==> src/rtl/pp_mult_pkg.sv <==
// ---------------------------------------------------------------------------
// pp_mult_pkg
// Shared constants and types for the 8x8 partial-product multiplier path.
// The processing-block wrappers and the final carry-propagate stage both
// import this package so that row, product and tag widths agree everywhere.
//   PP_ROW_W  : width of each reduced row leaving the compressor tree
//   PP_PROD_W : width of the final product
//   PP_SEG_W  : width of the low carry segment in the final adder
//   PP_TAG_W  : width of the sideband tag travelling with each operand pair
//   pp_rows_t : one reduced row pair plus its tag
// ---------------------------------------------------------------------------
package pp_mult_pkg;

  localparam int PP_ROW_W  = 15;
  localparam int PP_PROD_W = 16;
  localparam int PP_SEG_W  = 8;
  localparam int PP_TAG_W  = 4;

  typedef struct packed {
    logic [PP_ROW_W-1:0] row1;
    logic [PP_ROW_W-1:0] row2;
    logic [PP_TAG_W-1:0] tag;
  } pp_rows_t;

endpackage

==> src/rtl/seg_adder.sv <==
// ---------------------------------------------------------------------------
// seg_adder
// Purely combinational WIDTH-bit adder with carry-in and carry-out. Each
// pipeline stage of the final adder uses one instance, so the critical path
// of a stage is a single segment-wide ripple add.
// Ports:
//   a_i, b_i  : addends, WIDTH bits
//   cin_i     : carry into bit 0
//   sum_o     : WIDTH-bit sum
//   cout_o    : carry out of the top bit
// ---------------------------------------------------------------------------
module seg_adder #(
  parameter int WIDTH = 8
) (
  input  logic [WIDTH-1:0] a_i,
  input  logic [WIDTH-1:0] b_i,
  input  logic             cin_i,
  output logic [WIDTH-1:0] sum_o,
  output logic             cout_o
);

  // Widen everything by one bit so the carry-out falls out of the add itself.
  assign {cout_o, sum_o} = {1'b0, a_i} + {1'b0, b_i} + {{WIDTH{1'b0}}, cin_i};

endmodule

==> src/rtl/pp_final_adder_8.sv <==
// ---------------------------------------------------------------------------
// pp_final_adder_8
// Two-stage pipelined carry-propagate adder that turns the two reduced rows
// of the 8x8 partial-product tree into the final product. Stage 1 adds the
// low SEG_W bits and registers the sum, its carry and the untouched high row
// segments; stage 2 adds the high segments plus that carry and registers the
// full product. A valid/ready handshake with full back-pressure lets it run
// at one product per cycle.
// Ports:
//   clk, rst_n          : rising-edge clock, asynchronous active-low reset
//   in_valid, in_ready  : input handshake for a row pair
//   row1, row2, in_tag  : reduced rows and their sideband tag
//   out_valid, out_ready: output handshake for a product
//   product, out_tag    : row1 + row2 (ROW_W+1 bits) and the matching tag
// ---------------------------------------------------------------------------
module pp_final_adder_8
  import pp_mult_pkg::*;
#(
  parameter int ROW_W = PP_ROW_W,
  parameter int SEG_W = PP_SEG_W,
  parameter int TAG_W = PP_TAG_W
) (
  input  logic             clk,
  input  logic             rst_n,
  input  logic             in_valid,
  output logic             in_ready,
  input  logic [ROW_W-1:0] row1,
  input  logic [ROW_W-1:0] row2,
  input  logic [TAG_W-1:0] in_tag,
  output logic             out_valid,
  input  logic             out_ready,
  output logic [ROW_W:0]   product,
  output logic [TAG_W-1:0] out_tag
);

  localparam int HI_W = ROW_W - SEG_W;

  // Stage 1 registers
  logic             s1Valid_q, s1Valid_d;
  logic [SEG_W-1:0] s1Lo_q, s1Lo_d;
  logic             s1Carry_q, s1Carry_d;
  logic [HI_W-1:0]  s1Hi1_q, s1Hi1_d;
  logic [HI_W-1:0]  s1Hi2_q, s1Hi2_d;
  logic [TAG_W-1:0] s1Tag_q, s1Tag_d;

  // Stage 2 registers
  logic             s2Valid_q, s2Valid_d;
  logic [ROW_W:0]   s2Prod_q, s2Prod_d;
  logic [TAG_W-1:0] s2Tag_q, s2Tag_d;

  // Handshake and adder results
  logic             s2Adv;
  logic             s1Adv;
  logic             inFire;
  logic [SEG_W-1:0] loSum;
  logic             loCarry;
  logic [HI_W-1:0]  hiSum;
  logic             hiCarry;

  // Low segment is added straight off the input rows.
  seg_adder #(.WIDTH(SEG_W)) loAdder (
    .a_i   (row1[SEG_W-1:0]),
    .b_i   (row2[SEG_W-1:0]),
    .cin_i (1'b0),
    .sum_o (loSum),
    .cout_o(loCarry)
  );

  // High segment works on the registered halves plus the registered carry.
  seg_adder #(.WIDTH(HI_W)) hiAdder (
    .a_i   (s1Hi1_q),
    .b_i   (s1Hi2_q),
    .cin_i (s1Carry_q),
    .sum_o (hiSum),
    .cout_o(hiCarry)
  );

  // S2 can take new data when it is empty or its product leaves this cycle;
  // in_ready is therefore combinational from out_ready, which is deliberate.
  always_comb begin
    s2Adv    = !s2Valid_q || out_ready;
    s1Adv    = s1Valid_q && s2Adv;
    in_ready = !s1Valid_q || s2Adv;
    inFire   = in_valid && in_ready;
  end

  // Stage 1 next state: a new load wins over a drain, which is what makes
  // load-and-move in the same cycle stream without bubbles.
  always_comb begin
    s1Valid_d = s1Valid_q;
    s1Lo_d    = s1Lo_q;
    s1Carry_d = s1Carry_q;
    s1Hi1_d   = s1Hi1_q;
    s1Hi2_d   = s1Hi2_q;
    s1Tag_d   = s1Tag_q;
    if (inFire) begin
      s1Valid_d = 1'b1;
      s1Lo_d    = loSum;
      s1Carry_d = loCarry;
      s1Hi1_d   = row1[ROW_W-1:SEG_W];
      s1Hi2_d   = row2[ROW_W-1:SEG_W];
      s1Tag_d   = in_tag;
    end else if (s1Adv) begin
      s1Valid_d = 1'b0;
    end
  end

  // Stage 2 next state: an incoming pair from S1 wins over a pop, so a pop
  // and a reload in the same cycle keep the output valid.
  always_comb begin
    s2Valid_d = s2Valid_q;
    s2Prod_d  = s2Prod_q;
    s2Tag_d   = s2Tag_q;
    if (s1Adv) begin
      s2Valid_d = 1'b1;
      s2Prod_d  = {hiCarry, hiSum, s1Lo_q};
      s2Tag_d   = s1Tag_q;
    end else if (s2Valid_q && out_ready) begin
      s2Valid_d = 1'b0;
    end
  end

  // Pipeline registers; reset clears all data so nothing stale can leak out.
  always_ff @(posedge clk or negedge rst_n) begin
    if (!rst_n) begin
      s1Valid_q <= 1'b0;
      s1Lo_q    <= '0;
      s1Carry_q <= 1'b0;
      s1Hi1_q   <= '0;
      s1Hi2_q   <= '0;
      s1Tag_q   <= '0;
      s2Valid_q <= 1'b0;
      s2Prod_q  <= '0;
      s2Tag_q   <= '0;
    end else begin
      s1Valid_q <= s1Valid_d;
      s1Lo_q    <= s1Lo_d;
      s1Carry_q <= s1Carry_d;
      s1Hi1_q   <= s1Hi1_d;
      s1Hi2_q   <= s1Hi2_d;
      s1Tag_q   <= s1Tag_d;
      s2Valid_q <= s2Valid_d;
      s2Prod_q  <= s2Prod_d;
      s2Tag_q   <= s2Tag_d;
    end
  end

  // Outputs come straight from stage 2 so they are glitch-free and stable.
  always_comb begin
    out_valid = s2Valid_q;
    product   = s2Prod_q;
    out_tag   = s2Tag_q;
  end

endmodule

==> config.mk <==
export PLATFORM = ihp-sg13g2
export DESIGN_NAME = pp_final_adder_8
export DESIGN_NICKNAME = d
export VERILOG_FILES = /design/src/rtl/pp_mult_pkg.sv /design/src/rtl/seg_adder.sv /design/src/rtl/pp_final_adder_8.sv
export SDC_FILE = /design/constraint.sdc
export NUM_CORES = 1
export LEC_CHECK = 0
export BUFFER_PORTS_ARGS = -buffer_cell sg13g2_buf_2
export CAP_MARGIN = 20
export CORE_MARGIN = 20
export CORE_UTILIZATION = 40
export DETAILED_ROUTE_END_ITERATION = 7
export PLACE_DENSITY_LB_ADDON = 0.08
export SLEW_MARGIN = 30
export SYNTH_ARGS = -nofsm -noshare
export SYNTH_HDL_FRONTEND = slang
export SYNTH_SLANG_ARGS = --single-unit
==> constraint.sdc <==
create_clock -name clk -period 1.45 [get_ports clk]
set_clock_uncertainty 0.15 [all_clocks]
set_input_delay 0.2175 -clock clk [delete_from_list [all_inputs] [get_ports clk]]
set_output_delay 0.2175 -clock clk [all_outputs]
set_load 0.05 [all_outputs]
After elaboration in Yosys (flattened, before gate mapping)
Cells that the tools add are included.
Storage, ports and cells
  flip-flop bits (word level): 49
  input bits: 38
  output and inout port bits: 22
  word-level logic and storage cells: 25
Cells by class
  add/sub/neg operators: 3
  multiplexer cells: 4
  reductions and logical operators: 9
Operators by type and width (number)
  8-bit by 8-bit adder with 9-bit output: 1
  7-bit by 7-bit adder with 8-bit output: 1
  8-bit by 1-bit adder with 8-bit output: 1
  1-bit 2-to-1 mux: 4
  2-bit nonzero test: 2
  1-bit logical AND: 3
  1-bit zero test: 2
  1-bit logical OR: 2

Depth between registers and ports, before layout
Gate-level depths: netlist (run 1).
  depth after elaboration: 5
  mapped depth: 7
  gate-level depth less buffers: 7

Hierarchy
From an unflattened synthesis (run 1), not the netlist that was laid out.
Unflattened totals
  cell total of the unflattened synthesis: 251
  area, all modules: 4973.2 um2
Modules (own cells, without submodules)
  pp_final_adder_8: instances 1, cells an instance 108, area an instance 3463.7 um2, seq. area each 2400.5 um2
  seg_adder (loAdder): instances 1, cells an instance 81, area an instance 827.3 um2, seq. area each 0.0 um2
  seg_adder (hiAdder): instances 1, cells an instance 62, area an instance 682.2 um2, seq. area each 0.0 um2

Least setup slack after synthesis (run 1)
Ideal clock, no wire load.
  kind: register to register
  from: register s2Valid_q (netlist: out_valid)
  to: register s1Hi1_q[5]
  data arrival time: 1515 ps
  slack: -337 ps
  cell stages (with the launch flop): 6
  cell sequence: dfrbpq_1 -> nand3b_1 -> nand2_1 -> buf_1 -> buf_1 -> mux2_1
Between the ends
  cells in the longest elaborated chain, start to end: 4
RTL lines
  from (decl): line pp_final_adder_8.sv:47  | logic s2Valid_q, s2Valid_d;
  from (signal assigned): line pp_final_adder_8.sv:142  | s2Valid_q <= s2Valid_d;
  1-bit zero test: line pp_final_adder_8.sv:81  | s2Adv = !s2Valid_q || out_ready;
  1-bit logical OR: line pp_final_adder_8.sv:81
  1-bit logical OR: line pp_final_adder_8.sv:83  | in_ready = !s1Valid_q || s2Adv;
  via in_ready: line pp_final_adder_8.sv:26  | output logic in_ready,
  1-bit logical AND: line pp_final_adder_8.sv:84  | inFire = in_valid && in_ready;
  to (signal assigned): line pp_final_adder_8.sv:139  | s1Hi1_q <= s1Hi1_d;
  to (decl): line pp_final_adder_8.sv:42  | logic [HI_W-1:0] s1Hi1_q, s1Hi1_d;
The timed path passes the listed nets, and every way through them passes these cells.
A chain may end at the register's enable or synchronous reset.

Worst setup path after layout (run 1)
  from: register s1Hi1_q[3]
  to: register s2Prod_q[14] (netlist: product[14])
Between the ends
  cells in the longest elaborated chain, start to end: 2
RTL lines
  7-bit by 7-bit adder with 8-bit output: line seg_adder.sv:23  | assign {cout_o, sum_o} = {1'b0, a_i} + {1'b0, b_i} + {{WIDTH{1'b0}}, cin_i};
  8-bit by 1-bit adder with 8-bit output: line seg_adder.sv:23
  to (signal assigned): line pp_final_adder_8.sv:143  | s2Prod_q <= s2Prod_d;
  to (decl): line pp_final_adder_8.sv:48  | logic [ROW_W:0] s2Prod_q, s2Prod_d;
No other way between the ends.

==> metrics.md, run 1 <==
| Metric | Value |
|---|---|
| Status | `complete, no violations` |
| Max IR drop VDD | `4.57 mV` |
| Final hold vios | `0` |
| Total congestion overflow | `0` |
| Commonest non-fill, non-tap cell in the layout | `buf_2` |
| Drt via density | `roughly 5.5` |
| Final period utilization | `approximately nine tenths` |
| Placement Rows | `27` |
| First-pass GRT wire length | `~12000 um` |
| Non-filler instance count after layout | `334` |
| Clock tree buffer depth | `2` |
| Number of max-cap violations | `0` |
| Design Area, Final | `5520 um2` |
| Slew margin rel. | `90.0%` |
| Final Max Tran Viols | `0` |
| Crit-path max FO | `7` |
| DR WL Metal3 | `3280 um` |
| Synth unique cells | `23` |
| Clock Pin Slew Worst Setup and Hold Paths | `0.05 ns` |
| Synthesis-stage register bit count | `49` |
| Util after Layout | `51.6%` |
| Max-fanout violation count | `0` |
| Req. time, crit path | `1.42 ns` |
| IO buf count | `59` |
| Sinks on Clock Net | `49` |
| Die width | `145 um` |
| Drt total wl | `~7700 um` |
| Worst-margin pin slew | `0.251 ns` |
| Die Span Y | `145 um` |
| Syn_area_per_cell | `approximately 20 um2` |
| Cells after DPL | `a little over 300` |
| Starting DRC count in detailed routing | `97` |
| Sequential area share after synthesis | `about 54%` |
| Hold_ws | `0.0181 ns` |
| Final ANT Viol Nets | `0` |
| Worst Hold Class | `primary input to flop` |
| Ant diodes | `0` |
| Final setup vio count | `0` |
| P_leak | `354 nW` |
| DIE AREA | `~21000 um2` |
| Drt wl/cell | `23.2 um` |
| CP endpoint kind | `flop` |
| RSZ-0062 raised after global routing | `no` |
| Most frequent cells in the layout | `63 x buf_2, 48 x dfrbpq_1, 32 x mux2_1, 29 x nand2_1, 24 x xnor2_1` |
| Vias | `roughly 1800` |
| Core area | `10700 um2` |
| TritonCTS buffer count | `9` |
| Min cycle time layout | `1.32 ns` |
| H-tree depth | `3` |
| Synth Net Count | `264` |
| # Taps | `0` |
| Vias in the first global route | `1977` |
| Layout Nets | `367` |
| Metal2 Routed Length | `~4400 um` |
| Setup TNS Final | `0 ns` |
| Crit path launch type | `flop` |
| Placer congestion estimate | `0.530` |
| Largest net degree at the start of global routing | `9` |
| F_max | `759 MHz` |
| Aggregate global-route resource usage | `under 10%` |
| Syn Inst Count | `approximately 230` |
| WS Path Type | `flop to flop` |
| Syn-to-layout area delta | `25.0%` |
| Metal4 WL post-DR | `54 um` |
| Share of cells above drive strength 1 | `between 20% and 30%` |
| Hpwl dp | `6090 um` |
| Root buffer cell | `buf_4` |
| # IOs | `60` |
| CTS tree | `done` |
| Clock Latency Late Sink | `~0.24 ns` |
| Mapped Area | `roughly 4400 um2` |
| First-pass DRT Iterations | `4` |
| DP Area | `5160 um2` |
| DRC Markers | `0` |
| Initial antenna violation count | `0` |
| Synth Warn # | `1` |
| Crit path arrival time | `around 1.3 ns` |
| Pwr dens | `723 nW/um2` |
| Initial Util | `41.3%` |
cells by family after synthesis:
kind of cell | Yosys count | share of synthesized area, %
buffers and inverters | 11 | 1.64
XOR/XNOR | 27 | 8.88
multiplexers | 32 | 13.2
AND/OR/NAND/NOR | 69 | 12.9
flip-flops | 49 | 54.4
AO/OA/AOI/OAI | 38 | 9.00
cell usage after synthesis, drive strengths merged:
cell / count / area [um2]
nor4: 1 / 10.9
nand3b: 2 / 25.4
xor2: 3 / 43.5
a21oi: 6 / 65.3
a22oi: 1 / 10.8
xnor2: 24 / 348
nor3: 9 / 81.6
nand4: 1 / 10.9
nand3: 4 / 36.3
nor2: 11 / 79.8
a21o: 5 / 63.5
mux2: 32 / 581
buf: 7 / 50.8
a221oi: 4 / 58.1
or2: 2 / 18.1
nand2: 30 / 218
and3: 2 / 25.4
nand2b: 6 / 54.4
nor2b: 1 / 9.07
o21ai: 22 / 200
dfrbpq: 49 / 2400
inv: 4 / 21.8
registers in the layout (all words and copies together), names as in the netlist:
name / cells
s1Hi2_q: 7
s1Lo_q: 8
out_valid: 1
s1Valid_q: 1
product: 16
s1Hi1_q: 7
s1Carry_q: 1
s1Tag_q: 4
out_tag: 4
path summary, 6_finish.rpt:
kind / startpoint / end / slack (ns) / cells after the start
setup reg to reg: s1Hi1_q[3] / product[14] / 0.13 / 7
hold / removal: row1[11] / s1Hi1_q[3] / 0.02 / 2
min in group asynchronous: rst_n / s1Hi2_q[5] / 0.07 / 1
max in group asynchronous: rst_n / s1Lo_q[3] / 0.72 / 3
setup / recovery: s1Hi1_q[3] / product[14] / 0.13 / 7
hold reg to reg: product[8] / product[8] / 0.13 / 2
power breakdown:
group,switching [mW],internal (mW),total (mW)
Sequential,0.127,2.23,2.35
Combinational,0.642,0.442,1.08
Clock,0.307,0.243,0.550
Total,1.08,2.91,3.99
routing by layer:
layer   track usage, %  vias up  part of all wire, %
Metal1               -     1040                    -
Metal2            14.0      772                   57
Metal3            7.96       18                   42
Metal4               0        0                 0.70
Metal5               0        -                    0
critical path, stage by stage (launching register included):
cell	delay (ns)
dfrbpq_1	0.23
a22oi_1	0.12
nand2b_1	0.09
a21oi_2	0.15
nor3_1	0.09
nor4_2	0.17
a21o_1	0.14
nand3_1	0.07
layout make-up:
type	instances	area (um2)
clock buffer	9	131
clock inverter	7	38.1
fill	618	5160
inverter	4	21.8
multi-input combinational	166	1960
sequential	49	2400
timing repair buffer	99	962
what timing repair did:
item	4_1_cts	5_1_grt
setup buffers	0	2
endpoints found under the setup margin	0	3
resized for setup	0	2
hold buffers	0	9
endpoints found under the hold margin	0	9
through the flow:
step	setup slack [ns]	total power [mW]
after floorplan	-0.0190	3.10
after global placement	0.0241	3.44
after detailed placement	-0.0154	3.45
after CTS	0.0577	4.01
after global routing	0.00476	4.18
final	0.132	3.99
(Power assumes the default switching activity.)
==> run 2: changes to the inputs <==
--- a/config.mk
+++ b/config.mk
@@ -10,6 +10,7 @@
 export CORE_MARGIN = 20
 export CORE_UTILIZATION = 40
 export DETAILED_ROUTE_END_ITERATION = 7
+export GPL_TIMING_DRIVEN = 0
 export PLACE_DENSITY_LB_ADDON = 0.08
 export SLEW_MARGIN = 30
 export SYNTH_ARGS = -nofsm -noshare
==> run 2 against run 1 <==
Effect of this change:
- count of clock-buffer cells in the layout unchanged
- via count down 0.60%
- clock power up 1%
- utilization down 1.2 points
- worst hold slack better by 0.0021 ns
- setup slack worse by 0.076 ns
- critical path type is now primary input to flop
- largest cell class unchanged
- highest routed layer unchanged
==> metrics.md, run 2 (same netlist as run 1, synthesis figures left out) <==
| Metric | Value |
|---|---|
| Status | `complete, no violations` |
| Clock Latency Late Sink | `0.23 ns (about the same)` |
| Hpwl dp | `6280 um (+3.1%)` |
| CTS tree | `done` |
| Drt via density | `5.63 (+2.8%)` |
| Syn-to-layout area delta | `22.1%` |
| Net switching power figure | `1.08 mW (+0.70%)` |
| Crit path launch type | `primary input` |
| H-tree depth | `3 (unchanged)` |
| Flop pwr share | `59.4% (+0.4 points)` |
| Clock power share | `14.0% (+0.2 points)` |
| Overall Power | `3.97 mW (-0.32%)` |
| Sequential cell area | `2400 um2 (unchanged)` |
| IO buf count | `59 (unchanged)` |
| Vias in the first global route | `1995 (+0.91%)` |
| Max-fanout violation count | `0 (unchanged)` |
| Root buffer cell | `buf_4` |
| Die Span Y | `145 um (unchanged)` |
| Final Max Tran Viols | `0 (unchanged)` |
| Worst Hold Class | `primary input to flop` |
| F_max | `717 MHz (-5.5%)` |
| Aggregate global-route resource usage | `5.46% (+0.15 points)` |
| FF-to-FF setup slack | `0.08 ns (-0.05 ns)` |
| Ant diodes | `0 (unchanged)` |
| Sinks on Clock Net | `49 (unchanged)` |
| Most frequent cells in the layout | `65 x buf_2, 48 x dfrbpq_1, 32 x mux2_1, 29 x nand2_1, 24 x xnor2_1` |
| P_leak | `360 nW (+1.8%)` |
| Sw Ratio | `27.3% (+0.27 points)` |
| Crit path arrival time | `1.35 ns (+0.06 ns)` |
| TritonCTS buffer count | `9 (unchanged)` |
| Initial Util | `41.3% (unchanged)` |
| Critical path endpoint | `s1Lo_q[6]` |
| # Taps | `0 (unchanged)` |
| Number of max-cap violations | `0 (unchanged)` |
| # IOs | `60 (unchanged)` |
| First-pass GRT wire length | `12600 um (+0.70%)` |
| DIE AREA | `21000 um2 (unchanged)` |
| Placer congestion estimate | `0.530 (-0.11%)` |
| Min cycle time layout | `1.39 ns (+0.0762 ns)` |
| RSZ-0062 raised after global routing | `yes` |
| Placement Rows | `27 (unchanged)` |
| First-pass DRT Iterations | `4 (unchanged)` |
| Drt wl/cell | `25.3 um (+9.0%)` |
| Worst Setup SP | `in_valid` |
| Reg2Reg Depth | `7 (unchanged)` |
| Initial antenna violation count | `0 (unchanged)` |
| Largest net degree at the start of global routing | `9 (unchanged)` |
| Setup TNS Final | `0 ns (unchanged)` |
| Req. time, crit path | `1.41 ns (about the same)` |
| WS Path Type | `primary input to flop` |
| Pwr dens | `737 nW/um2 (+2.0%)` |
| Final period utilization | `96.1% (+5.3 points)` |
| Commonest non-fill, non-tap cell in the layout | `buf_2` |
| Vias | `1819 (-0.60%)` |
| Slew margin rel. | `86.7% (-3.3 points)` |
| Drt total wl | `8160 um (+5.4%)` |
| Total congestion overflow | `0 (unchanged)` |
| Core area | `10700 um2 (unchanged)` |
| R2R Path Start | `s1Hi2_q[3]` |
| DRC Markers | `0 (unchanged)` |
| Largest register FFs | `16 (unchanged)` |
| Clock tree buffer depth | `2 (unchanged)` |
| Filler cells | `613 (-0.81%)` |
| Max IR drop VDD | `4.48 mV (-1.9%)` |
| Die width | `145 um (unchanged)` |
| Worst-margin pin slew | `0.334 ns (+0.0825 ns)` |
| Int Power | `2.89 mW (-0.69%)` |
| Comb power frac | `26.6% (-0.6 points)` |
| Final ANT Viol Nets | `0 (unchanged)` |
| Crit-path max FO | `8 (+1)` |
| Starting DRC count in detailed routing | `82 (-15%)` |
| Final setup vio count | `0 (unchanged)` |
| Area of the multi-input gates | `1960 um2 (unchanged)` |
| Reg-to-Reg End | `product[14]` |
| Layout Nets | `356 (-3.0%)` |
| Clock Pin Slew Worst Setup and Hold Paths | `0.05 ns (about the same)` |
| CP endpoint kind | `flop` |
| Util after Layout | `50.5% (-1.2 points)` |
| Final hold vios | `0 (unchanged)` |
| Share of cells above drive strength 1 | `25.4% (+0.84 points)` |
==> run 2: metrics by stage <==
step                hold slack [ns]  area (um2)  cells  worst slack (ns)
floorplan                     0.112        4450    226           -0.0190
global placement              0.120        4980    285            -0.164
detailed placement            0.126        5080    299            -0.170
CTS                         0.00265        5260    316            0.0512
global route                0.00115        5390    323           -0.0500
finish                       0.0202        5390    323            0.0563
==> run 2: critical path: stages <==
cell and delay [ns]:
dlygate4sd3_1 0.37, buf_2 0.09, nand2_2 0.05, buf_8 0.08, buf_1 0.17, buf_2 0.14
buf_2 0.13, nand2_1 0.08, o21ai_1 0.04
==> run 2: power by group through the flow <==
stage	sequential, mW	combinational [mW]	clock, mW
after floorplan	2.69	0.418	0
after global placement	2.39	1.03	0
after detailed placement	2.39	1.05	0
after CTS	2.37	1.06	0.573
after global routing	2.39	1.15	0.621
final	2.36	1.06	0.557
==> run 2: timing repair <==
action                                  CTS  global route
hold buffers                              0             6
pin swaps                                 1             1
endpoints found under the setup margin   10            10
resized for setup                         1             4
setup buffers                             1             1
hold endpoints to repair                  0             6
==> run 2: worst min path at each step <==
| stage | start | endpoint | slack (ns) | cells past startpoint |
|---|---|---|---|---|
| after floorplan | s1Lo_q[0] | s1Lo_q[0] | 0.11 | 2 |
| after global placement | product[8] | product[8] | 0.12 | 2 |
| after detailed placement | product[11] | product[11] | 0.13 | 2 |
| after CTS | in_valid | s1Valid_q | 0.003 | 2 |
| after global routing | in_tag[1] | s1Tag_q[1] | 0.001 | 2 |
| final | in_tag[1] | s1Tag_q[1] | 0.02 | 2 |
==> run 2: layer usage <==
layer | vias to the layer above | track usage [%] | routed length, um
Metal5 | - | 0 | 0
Metal3 | 12 | 9.10 | 3610
Metal1 | 1008 | - | -
Metal4 | 0 | 0 | 69
Metal2 | 799 | 13.2 | 4490
==> run 2: area by class of cell <==
type	instances	area share (%)
flip-flops and latches	49	44.6
multi-input cells	166	36.4
repair buffers	81	14.0
clock buffers	9	2.42
plain buffers	7	1.48
clock inverters	7	0.707
inverters	4	0.404
==> run 3: changes to the inputs <==
--- a/config.mk
+++ b/config.mk
@@ -12,6 +12,7 @@
 export DETAILED_ROUTE_END_ITERATION = 7
 export GPL_TIMING_DRIVEN = 0
 export PLACE_DENSITY_LB_ADDON = 0.08
+export REMOVE_ABC_BUFFERS = 1
 export SLEW_MARGIN = 30
 export SYNTH_ARGS = -nofsm -noshare
 export SYNTH_HDL_FRONTEND = slang
==> run 3 against run 2 <==
Effect of this change:
- setup slack improved by 0.023 ns
- clock power is essentially flat
- largest cell class unchanged
- total power decreased by 0.26%
- critical endpoint is now product[7]
- worst hold slack worse by 0.0013 ns
- highest routed layer unchanged
- non-clock buffer count unchanged
==> metrics.md, run 3 (same netlist as run 1, synthesis figures left out) <==
| Metric | Value |
|---|---|
| Status | `complete, no violations` |
| Min cycle time layout | `1.37 ns (-0.0230 ns)` |
| CP endpoint kind | `flop` |
| Max-fanout violation count | `0 (unchanged)` |
| Setup TNS Final | `0 ns (unchanged)` |
| Largest net degree at the start of global routing | `9 (unchanged)` |
| Design Area, Final | `5390 um2 (unchanged)` |
| Clock Pin Slew Worst Setup and Hold Paths | `0.05 ns (about the same)` |
| Util after Layout | `50.5% (unchanged)` |
| Clock power share | `14.0% (about the same)` |
| IO buf count | `59 (unchanged)` |
| Sw Ratio | `27.2% (-0.10 points)` |
| H-tree depth | `3 (unchanged)` |
| Slew margin rel. | `87.1% (+0.45 points)` |
| Number of max-cap violations | `0 (unchanged)` |
| DP Area | `5030 um2 (-1.1%)` |
| Worst Hold Class | `primary input to flop` |
| RSZ-0062 raised after global routing | `no` |
| Commonest non-fill, non-tap cell in the layout | `buf_2` |
| F_max | `730 MHz (+1.7%)` |
| Drt via density | `5.59 (-0.66%)` |
| Core area | `10700 um2 (unchanged)` |
| Starting DRC count in detailed routing | `54 (-34%)` |
| First-pass GRT wire length | `12500 um (-0.18%)` |
| Filler cells | `615 (+0.33%)` |
| Vias in the first global route | `1966 (-1.5%)` |
| Comb power frac | `26.6% (about the same)` |
| Pwr dens | `736 nW/um2 (-0.26%)` |
| Req. time, crit path | `1.42 ns (about the same)` |
| First-pass DRT Iterations | `4 (unchanged)` |
| Die width | `145 um (unchanged)` |
| TritonCTS buffer count | `9 (unchanged)` |
| Hold_ws | `0.0189 ns (-0.00126 ns)` |
| Clock tree buffer depth | `2 (unchanged)` |
| Drt wl/cell | `25.2 um (-0.33%)` |
| Ant diodes | `0 (unchanged)` |
| Placer congestion estimate | `0.545 (+2.9%)` |
| Final WS setup | `0.0792 ns (+0.0230 ns)` |
| Syn-to-layout area delta | `22.1% (unchanged)` |
| Max IR drop VDD | `7.32 mV (+63%)` |
| Share of cells above drive strength 1 | `24.1% (-1.2 points)` |
| Crit-path max FO | `8 (unchanged)` |
| Sinks on Clock Net | `49 (unchanged)` |
| Area of the multi-input gates | `1960 um2 (unchanged)` |
| CTS tree | `done` |
| Layout Nets | `356 (unchanged)` |
| Initial Util | `41.3% (unchanged)` |
| Initial antenna violation count | `0 (unchanged)` |
| Aggregate global-route resource usage | `5.43% (-0.028 points)` |
| # Taps | `0 (unchanged)` |
| Total congestion overflow | `0 (unchanged)` |
| Flop pwr share | `59.5% (about the same)` |
| Final hold vios | `0 (unchanged)` |
| Most frequent cells in the layout | `64 x buf_2, 49 x dfrbpq_1, 32 x mux2_1, 29 x nand2_1, 24 x xnor2_1` |
| Int Power | `2.89 mW (-0.12%)` |
| Cells after DPL | `296 (-1.0%)` |
| Non-filler instance count after layout | `323 (unchanged)` |
| Crit path launch type | `flop` |
| Net switching power figure | `1.08 mW (-0.63%)` |
| Overall Power | `3.96 mW (-0.26%)` |
| Placement Rows | `27 (unchanged)` |
| P_leak | `362 nW (+0.44%)` |
| Pre-CTS WS | `-0.209 ns (-0.0392 ns)` |
| # IOs | `60 (unchanged)` |
| Final period utilization | `94.5% (-1.6 points)` |
| Hpwl dp | `6230 um (-0.67%)` |
| Die Span Y | `145 um (unchanged)` |
| Clock Latency Late Sink | `0.24 ns (about the same)` |
| WS Path Type | `flop to flop` |
| Final setup vio count | `0 (unchanged)` |
| Crit path arrival time | `1.34 ns (about the same)` |
| DRC Markers | `0 (unchanged)` |
| Root buffer cell | `buf_4` |
| Largest register FFs | `16 (unchanged)` |
| Vias | `1807 (-0.66%)` |
| Final Max Tran Viols | `0 (unchanged)` |
| Drt total wl | `8130 um (-0.33%)` |
| DIE AREA | `21000 um2 (unchanged)` |
| Sequential cell area | `2400 um2 (about the same)` |
| Final ANT Viol Nets | `0 (unchanged)` |
| Worst-margin pin slew | `0.323 ns (-0.0112 ns)` |
run 3: metal layers:
metal / global-route usage (%) / up-vias / wire (um)
Metal5: 0 / - / 0
Metal4: 0 / 0 / 64
Metal3: 9.18 / 14 / 3830
Metal2: 13.0 / 782 / 4240
Metal1: - / 1011 / -
run 3: final cells by class:
class,count,area share (%)
timing repair buffer,88,15.5
clock inverter,7,0.707
clock buffer,9,2.42
multi-input combinational,166,36.4
sequential,49,44.5
inverter,4,0.404
run 3: path summary, 6_finish.rpt:
kind	startpoint	end	slack [ns]	depth (start not counted)
setup reg to reg	out_valid	product[7]	0.08	6
min in group asynchronous	rst_n	s1Lo_q[1]	0.19	2
hold reg to reg	product[13]	product[13]	0.14	2
hold / removal	row2[8]	s1Hi2_q[0]	0.02	2
max in group asynchronous	rst_n	product[7]	0.61	3
setup / recovery	out_valid	product[7]	0.08	6
run 3: power by group through the flow:
stage	sequential (mW)	combinational, mW	clock [mW]
CTS	2.36	1.05	0.577
global placement	2.38	1.03	0
global route	2.39	1.13	0.637
detailed placement	2.38	1.04	0
floorplan	2.68	0.412	0
finish	2.36	1.05	0.554
run 3: repair_timing:
item / 4_1_cts / 5_1_grt
setup buffers: 0 / 2
pin swaps: 0 / 2
setup endpoints to repair: 13 / 12
hold endpoints to repair: 1 / 8
hold buffers: 1 / 8
resized for setup: 4 / 3
run 3: worst max-delay path, stage by stage, from the launching register on:
cell and delay, ns:
dfrbpq_1 0.20, nand2b_1 0.10, nand2_1 0.06, buf_1 0.14
buf_2 0.19, buf_1 0.22, mux2_1 0.20
